## config.mk

```make
export PLATFORM = asap7
export DESIGN_NAME = bank_write_router_flat
export DESIGN_NICKNAME = d
export VERILOG_FILES = /design/src/rtl/bank_write_router_pkg.sv /design/src/rtl/bank_write_router_if.sv /design/src/rtl/bank_write_router_bank_slot_fsm.sv /design/src/rtl/bank_write_router.sv /design/src/flat_wrapper.sv
export SDC_FILE = /design/constraint.sdc
export NUM_CORES = 1
export LEC_CHECK = 0
export BUFFER_PORTS_ARGS = -buffer_cell BUFx4_ASAP7_75t_R
export CAP_MARGIN = 15
export CORE_MARGIN = 1.5
export CORE_UTILIZATION = 50
export CORNER = BC
export CTS_CLUSTER_DIAMETER = 5
export DETAILED_ROUTE_END_ITERATION = 16
export PLACE_DENSITY_LB_ADDON = 0.1
export SYNTH_ARGS = -nofsm -noshare
export SYNTH_HDL_FRONTEND = slang
export SYNTH_SLANG_ARGS = --single-unit
```

## constraint.sdc

```tcl
# times in ps, capacitances in fF
create_clock -name clk -period 350 [get_ports clk]
set_input_delay 35 -clock clk [delete_from_list [all_inputs] [get_ports clk]]
set_output_delay 35 -clock clk [all_outputs]
set_load 2 [all_outputs]
```

## src/rtl/bank_write_router_pkg.sv

```systemverilog
// writer_pkg: bank ownership states and index type shared by bank_write_router and its bank slots.
package writer_pkg;
  typedef enum logic [1:0] {BANK_FREE, BANK_FILLING, BANK_FULL} bank_state_e;
  localparam int MAX_BANKS = 256;
  typedef logic [$clog2(MAX_BANKS)-1:0] bank_idx_t;
endpackage

```

## src/rtl/bank_write_router_if.sv

```systemverilog
// bank_write_router_if: valid/ready write stream from the pixel writer into the router.
interface bank_write_router_if #(parameter int DATA_WIDTH = 64);
  logic in_valid;
  logic in_ready;
  logic in_sof;
  logic [DATA_WIDTH-1:0] data_in;
  modport master (output in_valid, output in_sof, output data_in, input in_ready);
  modport slave (input in_valid, input in_sof, input data_in, output in_ready);
endinterface

```

## src/rtl/bank_write_router_bank_slot_fsm.sv

```systemverilog
// bank_slot_fsm: FREE/FILLING/FULL ownership state of one line-buffer bank.
module bank_slot_fsm
  import writer_pkg::*;
(
  input  logic        clk,
  input  logic        rst_n,
  input  logic        fill_start,
  input  logic        fill_last,
  input  logic        drain,
  output bank_state_e state
);
  bank_state_e nxt;
  always_ff @(posedge clk or negedge rst_n) begin
    if (!rst_n) state <= BANK_FREE;
    else state <= nxt;
  end
  // fill_start never arrives while FULL because the router stalls the writer
  always_comb begin
    nxt = (fill_start && fill_last) ? BANK_FULL :
          (fill_start && state == BANK_FREE) ? BANK_FILLING :
          (drain && state == BANK_FULL) ? BANK_FREE : state;
  end
endmodule

```

## src/rtl/bank_write_router.sv

```systemverilog
// bank_write_router: round-robin write demux into NUM_BANKS line-buffer banks with back-pressure.
// Define WRITER_OVERFLOW_CNT_EN to build the saturating stall-cycle counter on overflow_cnt.
module bank_write_router
  import writer_pkg::*;
#(
  parameter int DATA_WIDTH = 64,
  parameter int ADDR_WIDTH = 8,
  parameter int NUM_BANKS  = 2,
  parameter int BANK_WORDS = 256,
  localparam int IDX_W     = $clog2(NUM_BANKS)
)
(
  input  logic                   clk,
  input  logic                   rst_n,
  bank_write_router_if.slave     wr,
  output logic [NUM_BANKS-1:0]   wr_en_out,
  output logic [ADDR_WIDTH-1:0]  addr_out,
  output logic [DATA_WIDTH-1:0]  data_out,
  input  logic [NUM_BANKS-1:0]   bank_release,
  output logic [NUM_BANKS-1:0]   bank_full,
  output logic                   done_valid,
  output logic [IDX_W-1:0]       done_idx,
  output logic [15:0]            overflow_cnt
);
  bank_state_e state [NUM_BANKS];
  logic [IDX_W-1:0] cur_bank;
  logic [IDX_W-1:0] nxt_bank;
  logic [ADDR_WIDTH-1:0] wr_addr;
  logic [ADDR_WIDTH-1:0] eff_addr;
  logic ready;
  logic accept;
  logic last;
  assign ready = state[cur_bank] != BANK_FULL;
  assign wr.in_ready = ready;
  assign accept = wr.in_valid & ready;
  assign eff_addr = wr.in_sof ? '0 : wr_addr;
  assign last = eff_addr == ADDR_WIDTH'(BANK_WORDS - 1);
  assign nxt_bank = (cur_bank == IDX_W'(NUM_BANKS - 1)) ? '0 : cur_bank + 1'b1;
  for (genvar b = 0; b < NUM_BANKS; b++) begin : g_bank
    bank_slot_fsm u_slot (
      .clk        (clk),
      .rst_n      (rst_n),
      .fill_start (accept && cur_bank == IDX_W'(b)),
      .fill_last  (accept && last && cur_bank == IDX_W'(b)),
      .drain      (bank_release[b]),
      .state      (state[b])
    );
    assign bank_full[b] = state[b] == BANK_FULL;
  end
  // in_sof restarts the current bank: the word lands at 0 and the fill continues from 1
  always_ff @(posedge clk or negedge rst_n) begin
    if (!rst_n) begin
      cur_bank   <= '0;
      wr_addr    <= '0;
      wr_en_out  <= '0;
      addr_out   <= '0;
      data_out   <= '0;
      done_valid <= 1'b0;
      done_idx   <= '0;
    end else begin
      wr_en_out  <= accept ? NUM_BANKS'(1) << cur_bank : '0;
      done_valid <= accept & last;
      if (accept) begin
        addr_out <= eff_addr;
        data_out <= wr.data_in;
        wr_addr  <= last ? '0 : eff_addr + 1'b1;
        if (last) begin
          cur_bank <= nxt_bank;
          done_idx <= cur_bank;
        end
      end
    end
  end
`ifdef WRITER_OVERFLOW_CNT_EN
  always_ff @(posedge clk or negedge rst_n) begin
    if (!rst_n) overflow_cnt <= '0;
    else if (wr.in_valid && !ready && overflow_cnt != 16'hFFFF) overflow_cnt <= overflow_cnt + 1'b1;
  end
`else
  assign overflow_cnt = '0;
`endif
endmodule

```

## src/flat_wrapper.sv

```systemverilog
// flat-port wrapper written by rule: the top's interface ports become plain ports
module bank_write_router_flat import writer_pkg::*;
#(
  parameter int DATA_WIDTH = 64,
  parameter int ADDR_WIDTH = 8,
  parameter int NUM_BANKS  = 2,
  parameter int BANK_WORDS = 256,
  localparam int IDX_W     = $clog2(NUM_BANKS)
)
  (clk, rst_n, wr_en_out, addr_out, data_out, bank_release, bank_full, done_valid, done_idx, overflow_cnt, wr_in_valid, wr_in_sof, wr_data_in, wr_in_ready);
  bank_write_router_if #(.DATA_WIDTH(DATA_WIDTH)) wr_i ();
  input  logic clk;
  input  logic rst_n;
  output logic [NUM_BANKS-1:0] wr_en_out;
  output logic [ADDR_WIDTH-1:0] addr_out;
  output logic [DATA_WIDTH-1:0] data_out;
  input  logic [NUM_BANKS-1:0] bank_release;
  output logic [NUM_BANKS-1:0] bank_full;
  output logic done_valid;
  output logic [IDX_W-1:0] done_idx;
  output logic [15:0] overflow_cnt;
  input wire logic [$bits(wr_i.in_valid)-1:0] wr_in_valid;
  input wire logic [$bits(wr_i.in_sof)-1:0] wr_in_sof;
  input wire logic [$bits(wr_i.data_in)-1:0] wr_data_in;
  output wire logic [$bits(wr_i.in_ready)-1:0] wr_in_ready;
  assign wr_i.in_valid = wr_in_valid;
  assign wr_i.in_sof = wr_in_sof;
  assign wr_i.data_in = wr_data_in;
  assign wr_in_ready = wr_i.in_ready;
  bank_write_router #(.DATA_WIDTH(DATA_WIDTH), .ADDR_WIDTH(ADDR_WIDTH), .NUM_BANKS(NUM_BANKS), .BANK_WORDS(BANK_WORDS)) u_core (.clk(clk), .rst_n(rst_n), .wr(wr_i), .wr_en_out(wr_en_out), .addr_out(addr_out), .data_out(data_out), .bank_release(bank_release), .bank_full(bank_full), .done_valid(done_valid), .done_idx(done_idx), .overflow_cnt(overflow_cnt));
endmodule
```

* After elaboration in Yosys (flattened, before gate mapping)
Index checks and enable logic that the tools add are counted.
** Cells by class
- Muxes and demuxes :: 13
- Divide/modulo/power cells :: 0
- Equality and inequality tests :: 4
- Bitwise logic cells :: 4
- $add $sub $neg :: 2
- Shift operators :: 1
- Magnitude comparators :: 1
- Reductions and logical operators :: 16
- $mul :: 0
** Operators by type and width (number)
- two-way mux 2 bit :: 10
- two-way mux 8 bit :: 2
- logical AND 1 bit :: 11
- adder 8 x 1 -> 8 bit (second input constant) :: 1
- equality test 8 bit (second input constant) :: 1
- nonzero test 3 bit :: 2
- equality test 2 bit (second input constant) :: 2
- zero test 2 bit :: 2
- bitwise AND 1 bit :: 2
- >= comparator 2 bit (second input constant) :: 1
- inequality test 2 bit (second input constant) :: 1
- inverter 1 -> 2 bit :: 1
- AND reduction 2 bit :: 1
- left shift 1 x 1 -> 2 bit (first input constant) :: 1
- adder 1 bit (second input constant) :: 1
- two-way mux 1 bit :: 1
- inverter 1 bit :: 1
** Storage, ports and cells
- RAM bits :: 0
- Memories kept :: 0
- Bits in read-only memories :: 0
- Output and inout port bits :: 95
- Logic and storage cells :: 50
- Bits in registers :: 89
- Input port bits :: 70
- Latch bits :: 0

* Logic depth before layout (Yosys ltp)
Gate-level depths: netlist of the first run.
- Depth in word-level cells :: 10
- Depth in mapped cells :: 7
- Mapped depth without buffers :: 5

* Cells and area by module
Synthesis of the first run repeated with hierarchy kept, for this count alone.
** Unflattened totals
- Cells, all modules :: 418
- Area total of the unflattened synthesis :: 59.107 um^2
** By module, submodules not included
- bank_write_router :: times used 1, sequential area each 32.222 um^2, cells each 400, area each 56.425 um^2
- bank_slot_fsm :: times used 2, sequential area each 0.758 um^2, cells each 9, area each 1.341 um^2

* Worst setup path before layout of the first run
Ideal clock, no wire load.
- Path type :: flip-flop to flip-flop
- From :: reg u_core.cur_bank
- To :: reg u_core.done_idx
- Data arrival time :: 167.0 ps
- Stages on the path, launching flop included :: 7
- Setup time :: 15.1 ps
- Setup slack :: 167.9 ps
- Clock period less this slack :: 182.1 ps
- Path buffers :: 3
- Required time :: 334.9 ps
- Cell sequence :: DFFASRHQNx1 OA211x2 BUFx6f BUFx6f BUFx12f OA211x2 AOI21x1
** Between the ends
- Cells in the longest elaborated chain, start to end :: 7
** RTL lines
- start, declared :: line bank_write_router.sv:26 : logic [IDX_W-1:0] cur_bank;
- start signal, assigned :: line bank_write_router.sv:68 : cur_bank <= nxt_bank;
- inverter 1 -> 2 bit (implied by the code) :: line bank_write_router.sv:33 : assign ready = state[cur_bank] != BANK_FULL;
- two-way mux 2 bit (implied by the code) (3 in series) :: line bank_write_router.sv:33
- inequality test 2 bit :: line bank_write_router.sv:33
- bitwise AND 1 bit :: line bank_write_router.sv:35 : assign accept = wr.in_valid & ready;
- AND reduction 2 bit (no line)
- end signal, assigned :: line bank_write_router.sv:69 : done_idx <= cur_bank;
- end, declared :: line bank_write_router.sv:22 : output logic [IDX_W-1:0] done_idx,
Several ways; a longest one is shown, not always the timed one. The select of a mux whose other input is x is not followed.
A chain may end at the register's enable or synchronous reset.

* Worst setup path after layout of the first run
- From :: reg u_core.cur_bank
- To :: reg u_core.data_out[57]
** Between the ends
- Cells in the longest elaborated chain, start to end :: 6
** RTL lines
- inverter 1 -> 2 bit (implied by the code) :: line bank_write_router.sv:33
- two-way mux 2 bit (implied by the code) (3 in series) :: line bank_write_router.sv:33
- inequality test 2 bit :: line bank_write_router.sv:33
- bitwise AND 1 bit :: line bank_write_router.sv:35
- end signal, assigned :: line bank_write_router.sv:65 : data_out <= wr.data_in;
- end, declared :: line bank_write_router.sv:18 : output logic [DATA_WIDTH-1:0] data_out,
Every way passes these cells. The select of a mux whose other input is x is not followed.

==> results of run 1 <==
==> kinds of logic after synthesis <==
logic type | count (synthesis) | share of synthesized area, %
simple gates | 82 | 12.1
other cells | 2 | 0.142
xor+xnor | 1 | 0.284
flops | 89 | 54.7
compound gates | 112 | 19.6
buf+inv | 135 | 13.3
==> per-stage QoR <==
| step | power [mW] | util, % | cell area [sq um] | instances |
|---|---|---|---|---|
| after global routing | 0.855 | 68.5 | 81.9 | 726 |
| after global placement | 0.561 | 66.7 | 79.8 | 710 |
| after detailed placement | 0.563 | 66.7 | 79.8 | 710 |
| final | 0.831 | 68.5 | 81.9 | 726 |
| after floorplan | 0.477 | - | 66.2 | 524 |
| after CTS | 0.834 | 68.5 | 81.9 | 726 |
==> power groups by stage <==
stage               Combinational, mW  Sequential, mW  Clock (mW)
floorplan                       0.124           0.353           0
detailed placement              0.207           0.356           0
finish                          0.207           0.347       0.277
CTS                             0.208           0.347       0.279
global placement                0.206           0.355           0
global route                    0.216           0.348       0.290
==> cells in the mapped netlist (all sizes together) <==
cell type	number
BUF	45
OAI21	3
INV	90
OAI22	5
XNOR2	1
AO21	11
OR5	1
AND3	2
NAND2	1
TIEHI	1
AOI21	8
OR2	1
AO22	3
OA22	1
AOI22	1
OA211	14
NOR3	1
DFFASRHQN	89
OR4	1
OR3	65
AND2	3
TIELO	1
OA21	66
NOR2	7
==> sequential cells by signal, indices dropped and copies added (netlist names) <==
name / flops
u_core.done_valid: 1
u_core.done_idx: 1
u_core.wr_en_out: 2
u_core.wr_addr: 8
u_core.g_bank.u_slot.state: 4
u_core.addr_out: 8
u_core.data_out: 64
u_core.cur_bank: 1
==> worst max-delay path, cell delays in order, from the launching register on <==
cell	delay (ps)
DFFASRHQNx1	59
OA211x2	42
BUFx3	57
OR3x1	42
OA21x2	14
==> cell type report <==
cell class | instances | area, sq um
sequential | 89 | 33.7
clock buffer | 16 | 2.11
timing repair buffer | 151 | 15.4
multi-input combinational | 195 | 19.7
tie | 105 | 4.59
inverter | 90 | 4.01
fill | 671 | 37.7
tap | 80 | 2.33
==> layer usage <==
layer,vias to the layer above,global-route usage [%],wire length (um)
M6,0,0,0
M1,1672,-,-
M5,2,3.79,100
M4,110,2.81,133
M3,331,15.8,642
M2,2441,19.0,507
M7,-,0,0
==> worst max-delay path by stage <==
stage	endpoint	slack, ps	depth (start not counted)
6_report	u_core.data_out[57]$_DFFE_PN0P_	93	4
5_1_grt	u_core.addr_out[3]$_DFFE_PN0P_	92	5
4_1_cts	u_core.addr_out[3]$_DFFE_PN0P_	99	5
3_5_place_dp	u_core.addr_out[3]$_DFFE_PN0P_	104	5
3_3_place_gp	u_core.wr_addr[5]$_DFFE_PN0P_	108	5
2_1_floorplan	u_core.done_idx$_DFFE_PN0P_	168	6
==> results.yml, run 1 <==
outcome:
  status: "finished clean"
cells_and_area:
  drive_gt1_share_pct: 40.6
  layout_common_cells: "157 x BUFx4, 89 x DFFASRHQNx1, 89 x TIEHIx1"
  area_growth_pct: 32.8
  antennaDiodeCount: 0
  nets: 711
  final_common_cell: "BUFx4"
cts:
  cts-root-buf: "BUFx4"
  ctsHoldBuffers: 0
  cts_tree: "built"
  path_clk_slew_ps: 20
  numCtsBuffers: 9
  cts_sinks: 89
  htree_levels: 3
  clk_latency_ps: 48
  post_cts_resized: 0
  clockBufferDepth: 2
  post-cts-setup-buffers: 0
worst_setup_path:
  cp-end-kind: "flop"
  startpoint: "u_core.cur_bank$_DFFE_PN0P_"
  reg2reg_depth: 4
  reg2reg_from: "u_core.cur_bank$_DFFE_PN0P_"
  setup.worst_path.start_class: "flop"
  critPathRequiredTime_ps: 394
  rrSetupSlack_ps: 93
  r2r-end: "u_core.data_out[57]$_DFFE_PN0P_"
  worstPathMaxFanout: 89
  cp_data_arrival_time_ps: 301
  worstSetupPathType: "flop to flop"
synth:
  synth_cell_types: 30
  avgSynthCellArea_sq_um: 0.147
  ys_seq_area_share_pct: 54.7
  synth_area_leaders: "DFFASRHQNx1 55%, OA21x2 11%, OR3x1 9.2%, INVx1 6.2%, BUFx2 4.3%"
  synth_warnings: 1
  netlist_instances: 421
  netlist_area_sq_um: 61.7
  yosysTopAreaCell: "DFFASRHQNx1"
  ys_ff_latch: 89
  synth_top_cell_area_share_pct: 54.7
job:
  cap_violations: 0
place:
  gp_congestion: 0.530
  numPortBuffers: 148
  dp_slack_ps: 104
  hpwl_um: 972
detailed_routing:
  postRouteAntennaNets: 0
  dr.pass1.iters: 3
  route.detailed.drc: 0
  drt_iter0_drc: 119
  wl_per_cell_um: 1.90
  routed_wl_um: 1380
  vias: 4556
  viasPerCell: 6.28
sta:
  drv_slew: 0
  fin_crit_ps: 257
  setup_viol: 0
  worst_slew_margin_rel_pct: 38.8
  hold_ws_ps: 3.62
  grt_setup_unrepaired: "no"
  finalHoldViolations: 0
  fin_skew_ps: 3.38
  max_clock_freq_ghz: 3.89
  worst_slack_ps: 92.9
  timing_worst_slew_pin_value_ps: 196
  fin_tns_setup_ps: 0
  fin_crit_sh_pct: 73.5
grt:
  grt_max_degree: 90
  grt_pass1_wl_um: 2130
  grt_pass1_vias: 4156
  track_usage_pct: 8.36
  gr-total-overflow: 0
die:
  start_util_pct: 51.6
  die_x_um: 14.1
  ios: 165
  coreArea_sq_um: 120
  die_area_sq_um: 199
  die_h_um: 14.1
  core.rowCount: 40
min_path:
  hold_path_class: "input port to flop"
  holdPathStages: 2
  hold_end: "u_core.data_out[63]$_DFFE_PN0P_"
  min-delay-start: "wr_data_in[63]"
pwr:
  power_density_mw_per_mm2: 10100
  clkPwrFrac_pct: 33.3
  power.switching_mw: 0.230
  p_int_mw: 0.601
  share_seq_of_total_power_pct: 41.8
  p_leak_nw: 42.6
  power_frac_comb_pct: 24.9
  switching_share_pct: 27.7
  ir_drop_mv: 4.99
Power figures use the tool's default switching activity.
==> inputs of run 2 (changes only) <==
--- a/config.mk
+++ b/config.mk
@@ -8,7 +8,7 @@
 export BUFFER_PORTS_ARGS = -buffer_cell BUFx4_ASAP7_75t_R
 export CAP_MARGIN = 15
 export CORE_MARGIN = 1.5
-export CORE_UTILIZATION = 50
+export CORE_UTILIZATION = 47
 export CORNER = BC
 export CTS_CLUSTER_DIAMETER = 5
 export DETAILED_ROUTE_END_ITERATION = 16
==> constraint.sdc (replaced) <==
# times in ps, capacitances in fF
create_clock -name clk -period 223 [get_ports clk]
set_input_delay 22.3 -clock clk [delete_from_list [all_inputs] [get_ports clk]]
set_output_delay 22.3 -clock clk [all_outputs]
set_load 2 [all_outputs]
==> run 2 against run 1 <==
Against the previous run: the flow now finishes with violations (setup timing); register-to-register slack worse by 110 ps; via count is 14% higher; clock-buffer cell count is 6 lower; combinational power is 83% higher; cell area is 10% higher; fmax is 5.2% higher; sequential share of layout area is 3.9 points lower; die area is 5.0% higher; critical endpoint is now u_core.data_out[6]$_DFFE_PN0P_; sequential power is 56% higher; critical path depth is 1 higher; clock power is 31% higher; largest power group unchanged; global-route usage is 0.44 points higher.
==> results.yml, run 2 (synthesized netlist as in run 1, its figures left out) <==
worst_setup_path:
  reg2reg_depth: 5
  cp-endpoint: "u_core.data_out[6]$_DFFE_PN0P_"
  setup.worst_path.start_class: "flop"
  reg2reg_from: "u_core.cur_bank$_DFFE_PN0P_"
  startpoint: "u_core.cur_bank$_DFFE_PN0P_"
  crit_path_top_delay_cell: "DFFASRHQNx1"
  critPathRequiredTime_ps: 268
  r2r-end: "u_core.data_out[6]$_DFFE_PN0P_"
  rrSetupSlack_ps: -22
  worstSetupPathType: "flop to flop"
  worstPathMaxFanout: 89
  cp_data_arrival_time_ps: 290
  path_delay_family: "flip-flops"
  critical_path_depth: 5
  path_buf_inv: 2
  max_stage_delay_ps: 57
  critical_path.cell_chain: "INVx2 > OA211x2 > BUFx24 > OR3x1 > OA21x2"
  cp-end-kind: "flop"
cells_and_area:
  fin_cells: 842
  layout_common_cells: "157 x BUFx4, 109 x BUFx2, 89 x DFFASRHQNx1, 89 x TIEHIx1, 87 x INVx1"
  drive_gt1_share_pct: 49.5
  antennaDiodeCount: 0
  top_register: "u_core.data_out"
  top_regs: "u_core.data_out (64), u_core.addr_out (8), u_core.wr_addr (8)"
  final_common_cell: "BUFx4"
  fin_util_pct: 71.7
  final_area_sq_um: 90.4
  largest_register_ffs: 64
  area_growth_pct: 46.5
  nets: 825
pwr:
  power_frac_comb_pct: 29.5
  power_mw: 1.28
  p_int_mw: 0.884
  power_density_mw_per_mm2: 14200
  switching_share_pct: 31.2
  share_seq_of_total_power_pct: 42.2
  p_leak_nw: 47.9
  clkPwrFrac_pct: 28.3
  power.switching_mw: 0.400
  ir_drop_mv: 5.13
place:
  hpwl_um: 1050
  placedCellCount: 717
  gp_congestion: 0.534
  postPlaceCellArea_sq_um: 80.8
  dp_slack_ps: 28.2
  numPortBuffers: 148
sta:
  fin_crit_sh_pct: 110
  max_clock_freq_ghz: 4.09
  setup_viol: 52
  worst_slack_ps: -21.5
  grt_setup_unrepaired: "no"
  hold_ws_ps: 3.52
  finalHoldViolations: 0
  drv_slew: 0
  worst_slew_margin_rel_pct: 40.0
  timing_worst_slew_pin_value_ps: 192
  fin_skew_ps: 3.29
  fin_crit_ps: 245
  fin_tns_setup_ps: -674
detailed_routing:
  vias: 5195
  routed_wl_um: 1590
  drt_iter0_drc: 170
  postRouteAntennaNets: 0
  route.detailed.drc: 0
  dr.pass1.iters: 4
  viasPerCell: 6.17
  wl_per_cell_um: 1.89
die:
  start_util_pct: 48.9
  core.rowCount: 41
  die_area_sq_um: 209
  ios: 165
  die_x_um: 14.5
  coreArea_sq_um: 126
  die_h_um: 14.5
cts:
  cts-root-buf: "BUFx4"
  path_clk_slew_ps: 21
  clockBufferDepth: 2
  cts_sinks: 89
  htree_levels: 3
  cts_tree: "built"
  numCtsBuffers: 9
  post-cts-setup-buffers: 0
  clk_latency_ps: 49
grt:
  grt_pass1_wl_um: 2390
  grt_max_degree: 90
  track_usage_pct: 8.80
  gr-total-overflow: 0
  grt_pass1_vias: 4616
job:
  cap_violations: 0
outcome:
  violations: "setup timing"
  status: "finished, violations left"
min_path:
  hold_path_class: "input port to flop"
[run 2: changes by cell type in the layout (fill, tap and decap cells not counted)]
| cell | change |
|---|---|
| INVx3 | +3 |
| BUFx6f | +3 |
| BUFx8 | -2 |
| INVx4 | +2 |
| INVx5 | +1 |
| BUFx12 | -2 |
| BUFx3 | +1 |
| BUFx24 | +1 |
| BUFx2 | +107 |
[run 2: routing by layer]
layer | vias up | wire length, um | track usage (%)
M7 | - | 0 | 0
M6 | 0 | 0 | 0
M5 | 2 | 105 | 3.74
M4 | 114 | 145 | 3.10
M3 | 374 | 790 | 17.1
M2 | 2805 | 546 | 19.5
M1 | 1900 | - | -
[run 2: worst min-delay path, stage by stage]
cell and delay, ps:
BUFx2 11, BUFx4 17, OA21x2 16
[run 2: how the worst min path moves through the flow]
stage,end,depth (start not counted),from
final,u_core.data_out[12]$_DFFE_PN0P_,3,wr_data_in[12]
after detailed placement,u_core.done_idx$_DFFE_PN0P_,1,u_core.done_idx$_DFFE_PN0P_
after global routing,u_core.data_out[48]$_DFFE_PN0P_,3,wr_data_in[48]
after CTS,u_core.data_out[25]$_DFFE_PN0P_,3,wr_data_in[25]
after floorplan,u_core.addr_out[0]$_DFFE_PN0P_,0,rst_n
after global placement,u_core.done_idx$_DFFE_PN0P_,1,u_core.done_idx$_DFFE_PN0P_
[run 2: power by group through the flow]
stage	Sequential, mW	Clock, mW	Combinational (mW)
global route	0.544	0.388	0.394
finish	0.542	0.363	0.379
floorplan	0.554	0	0.195
detailed placement	0.556	0	0.333
CTS	0.542	0.366	0.360
global placement	0.556	0	0.330
[run 2: repair_timing]
action | in CTS | in global routing
hold endpoints to repair | 66 | 44
hold buffers | 66 | 43
resized for setup | 0 | 0
[run 2: layout make-up]
type,count,area [sq um]
clock inverters,6,0.496
well taps,82,2.39
multi-input cells,195,19.7
flip-flops and latches,89,33.7
tie cells,105,4.59
fillers,642,35.7
repair buffers,265,24.3
clock buffers,10,1.15
inverters,90,4.01
==> inputs of run 3 (changes only) <==
--- a/config.mk
+++ b/config.mk
@@ -8,7 +8,7 @@
 export BUFFER_PORTS_ARGS = -buffer_cell BUFx4_ASAP7_75t_R
 export CAP_MARGIN = 15
 export CORE_MARGIN = 1.5
-export CORE_UTILIZATION = 47
+export CORE_UTILIZATION = 40
 export CORNER = BC
 export CTS_CLUSTER_DIAMETER = 5
 export DETAILED_ROUTE_END_ITERATION = 16
==> run 3 against run 2 <==
Against the previous run: the run now ends clean; wire length down 4.0%; critical endpoint unchanged; clock-buffer cell count up 5; fmax up 14%.
==> results.yml, run 3 (synthesized netlist as in run 1, its figures left out) <==
outcome:
  status: "finished clean"
worst_setup_path:
  worstSetupPathType: "flop to flop"
  cp-end-kind: "flop"
  worstPathMaxFanout: 68
  path_delay_family: "flip-flops"
  critical_path.cell_chain: "INVx2 > OA211x2 > BUFx6f > OR3x1 > OA21x2"
  cp_data_arrival_time_ps: 258
  critPathRequiredTime_ps: 267
  path_buf_inv: 2
  max_stage_delay_ps: 57
  crit_path_top_delay_cell: "DFFASRHQNx1"
  setup.worst_path.start_class: "flop"
cells_and_area:
  drive_gt1_share_pct: 48.0
  final_area_sq_um: 89.0
  top_register: "u_core.data_out"
  top_regs: "u_core.data_out (64), u_core.addr_out (8), u_core.wr_addr (8)"
  multiInputGateArea_sq_um: 19.7
  layout_common_cells: "157 x BUFx4, 90 x BUFx2, 89 x DFFASRHQNx1, 89 x TIEHIx1, 87 x INVx1"
  fill_cells: 804
  antennaDiodeCount: 0
  largest_register_ffs: 64
  area_growth_pct: 44.2
  fin_cells: 829
  nets: 804
  seqCellArea_sq_um: 33.7
  final_common_cell: "BUFx4"
sta:
  timing_worst_slew_pin_value_ps: 218
  grt_setup_unrepaired: "no"
  fin_tns_setup_ps: 0
  fin_crit_sh_pct: 96.1
  max_clock_freq_ghz: 4.67
  worst_slack_ps: 8.71
  fin_skew_ps: 2.81
  hold_ws_ps: 2.90
  setup_viol: 0
  drv_slew: 0
  finalHoldViolations: 0
  fin_crit_ps: 214
  worst_slew_margin_rel_pct: 31.8
cts:
  path_clk_slew_ps: 19
  numCtsBuffers: 9
  cts_tree: "built"
  post-cts-setup-buffers: 0
  cts_sinks: 89
  post_cts_resized: 0
  htree_levels: 3
  clockBufferDepth: 2
  cts-root-buf: "BUFx4"
  clk_latency_ps: 48
pwr:
  ir_drop_mv: 3.55
  p_leak_nw: 46.8
  power_density_mw_per_mm2: 14600
detailed_routing:
  wl_per_cell_um: 1.84
  viasPerCell: 5.94
  route.detailed.drc: 0
  vias: 4923
  routed_wl_um: 1530
  postRouteAntennaNets: 0
  drt_iter0_drc: 138
  dr.pass1.iters: 3
place:
  placedCellCount: 726
  postPlaceCellArea_sq_um: 80.8
  gp_congestion: 0.537
  dp_slack_ps: 24.2
  numPortBuffers: 148
  hpwl_um: 1060
min_path:
  hold_path_class: "input port to asynchronous set/reset pin"
grt:
  track_usage_pct: 7.71
  grt_pass1_wl_um: 2410
  gr-total-overflow: 0
  grt_max_degree: 90
  grt_pass1_vias: 4594
die:
  ios: 165
  die_h_um: 15.4
  die_area_sq_um: 238
  start_util_pct: 41.1
  coreArea_sq_um: 150
  die_x_um: 15.4
  core.rowCount: 45
job:
  cap_violations: 0
run 3: final timing paths:
check                                                                     to  cells after the start                   startpoint  slack [ps]
worst max register to register                u_core.data_out[6]$_DFFE_PN0P_                      5  u_core.cur_bank$_DFFE_PN0P_           9
worst max-delay path                          u_core.data_out[6]$_DFFE_PN0P_                      5  u_core.cur_bank$_DFFE_PN0P_           9
max in group asynchronous       u_core.g_bank[0].u_slot.state[0]$_DFFE_PN0P_                      2                        rst_n         154
worst min register to register                   u_core.done_idx$_DFFE_PN0P_                      1  u_core.done_idx$_DFFE_PN0P_          41
worst min-delay path                         u_core.data_out[37]$_DFFE_PN0P_                      2                        rst_n           3
min in group clk                             u_core.data_out[63]$_DFFE_PN0P_                      3               wr_data_in[63]           4
run 3: worst reg2reg max path, stage by stage, from the launching register on:
cell and delay [ps]:
DFFASRHQNx1 57, INVx2 10, OA211x2 35, BUFx6f 24
OR3x1 72, OA21x2 14
run 3: per-stage QoR:
stage	utilization [%]	total power, mW
5_1_grt	59.2	1.35
6_report	59.2	1.30
2_1_floorplan	-	0.749
3_5_place_dp	53.8	0.887
4_1_cts	58.2	1.30
3_3_place_gp	53.8	0.886
run 3: layer usage:
layer | GRT usage (%) | wire length (um)
M5 | 3.48 | 89
M2 | 17.1 | 570
M4 | 2.45 | 132
M3 | 14.8 | 732
M7 | 0 | 0
M6 | 0 | 0
run 3: power by group:
part	leakage (nW)	switching [mW]	internal (mW)	total, mW
logic	34.8	0.160	0.206	0.365
registers	10.5	0.0165	0.527	0.543
clock network	1.47	0.196	0.196	0.392
total	46.8	0.372	0.928	1.30
run 3: timing repair:
| action | CTS | global route |
|---|---|---|
| hold endpoints to repair | 66 | 21 |
| setup endpoints to repair | 0 | 0 |
| hold buffers | 66 | 21 |
run 3: layout make-up:
cell class,instances,area share [%]
tie cells,105,5.16
inverters,90,4.51
clock buffers,15,2.00
flip-flops and latches,89,37.9
clock inverters,1,0.0819
multi-input cells,195,22.1
repair buffers,244,25.3
well taps,90,2.95
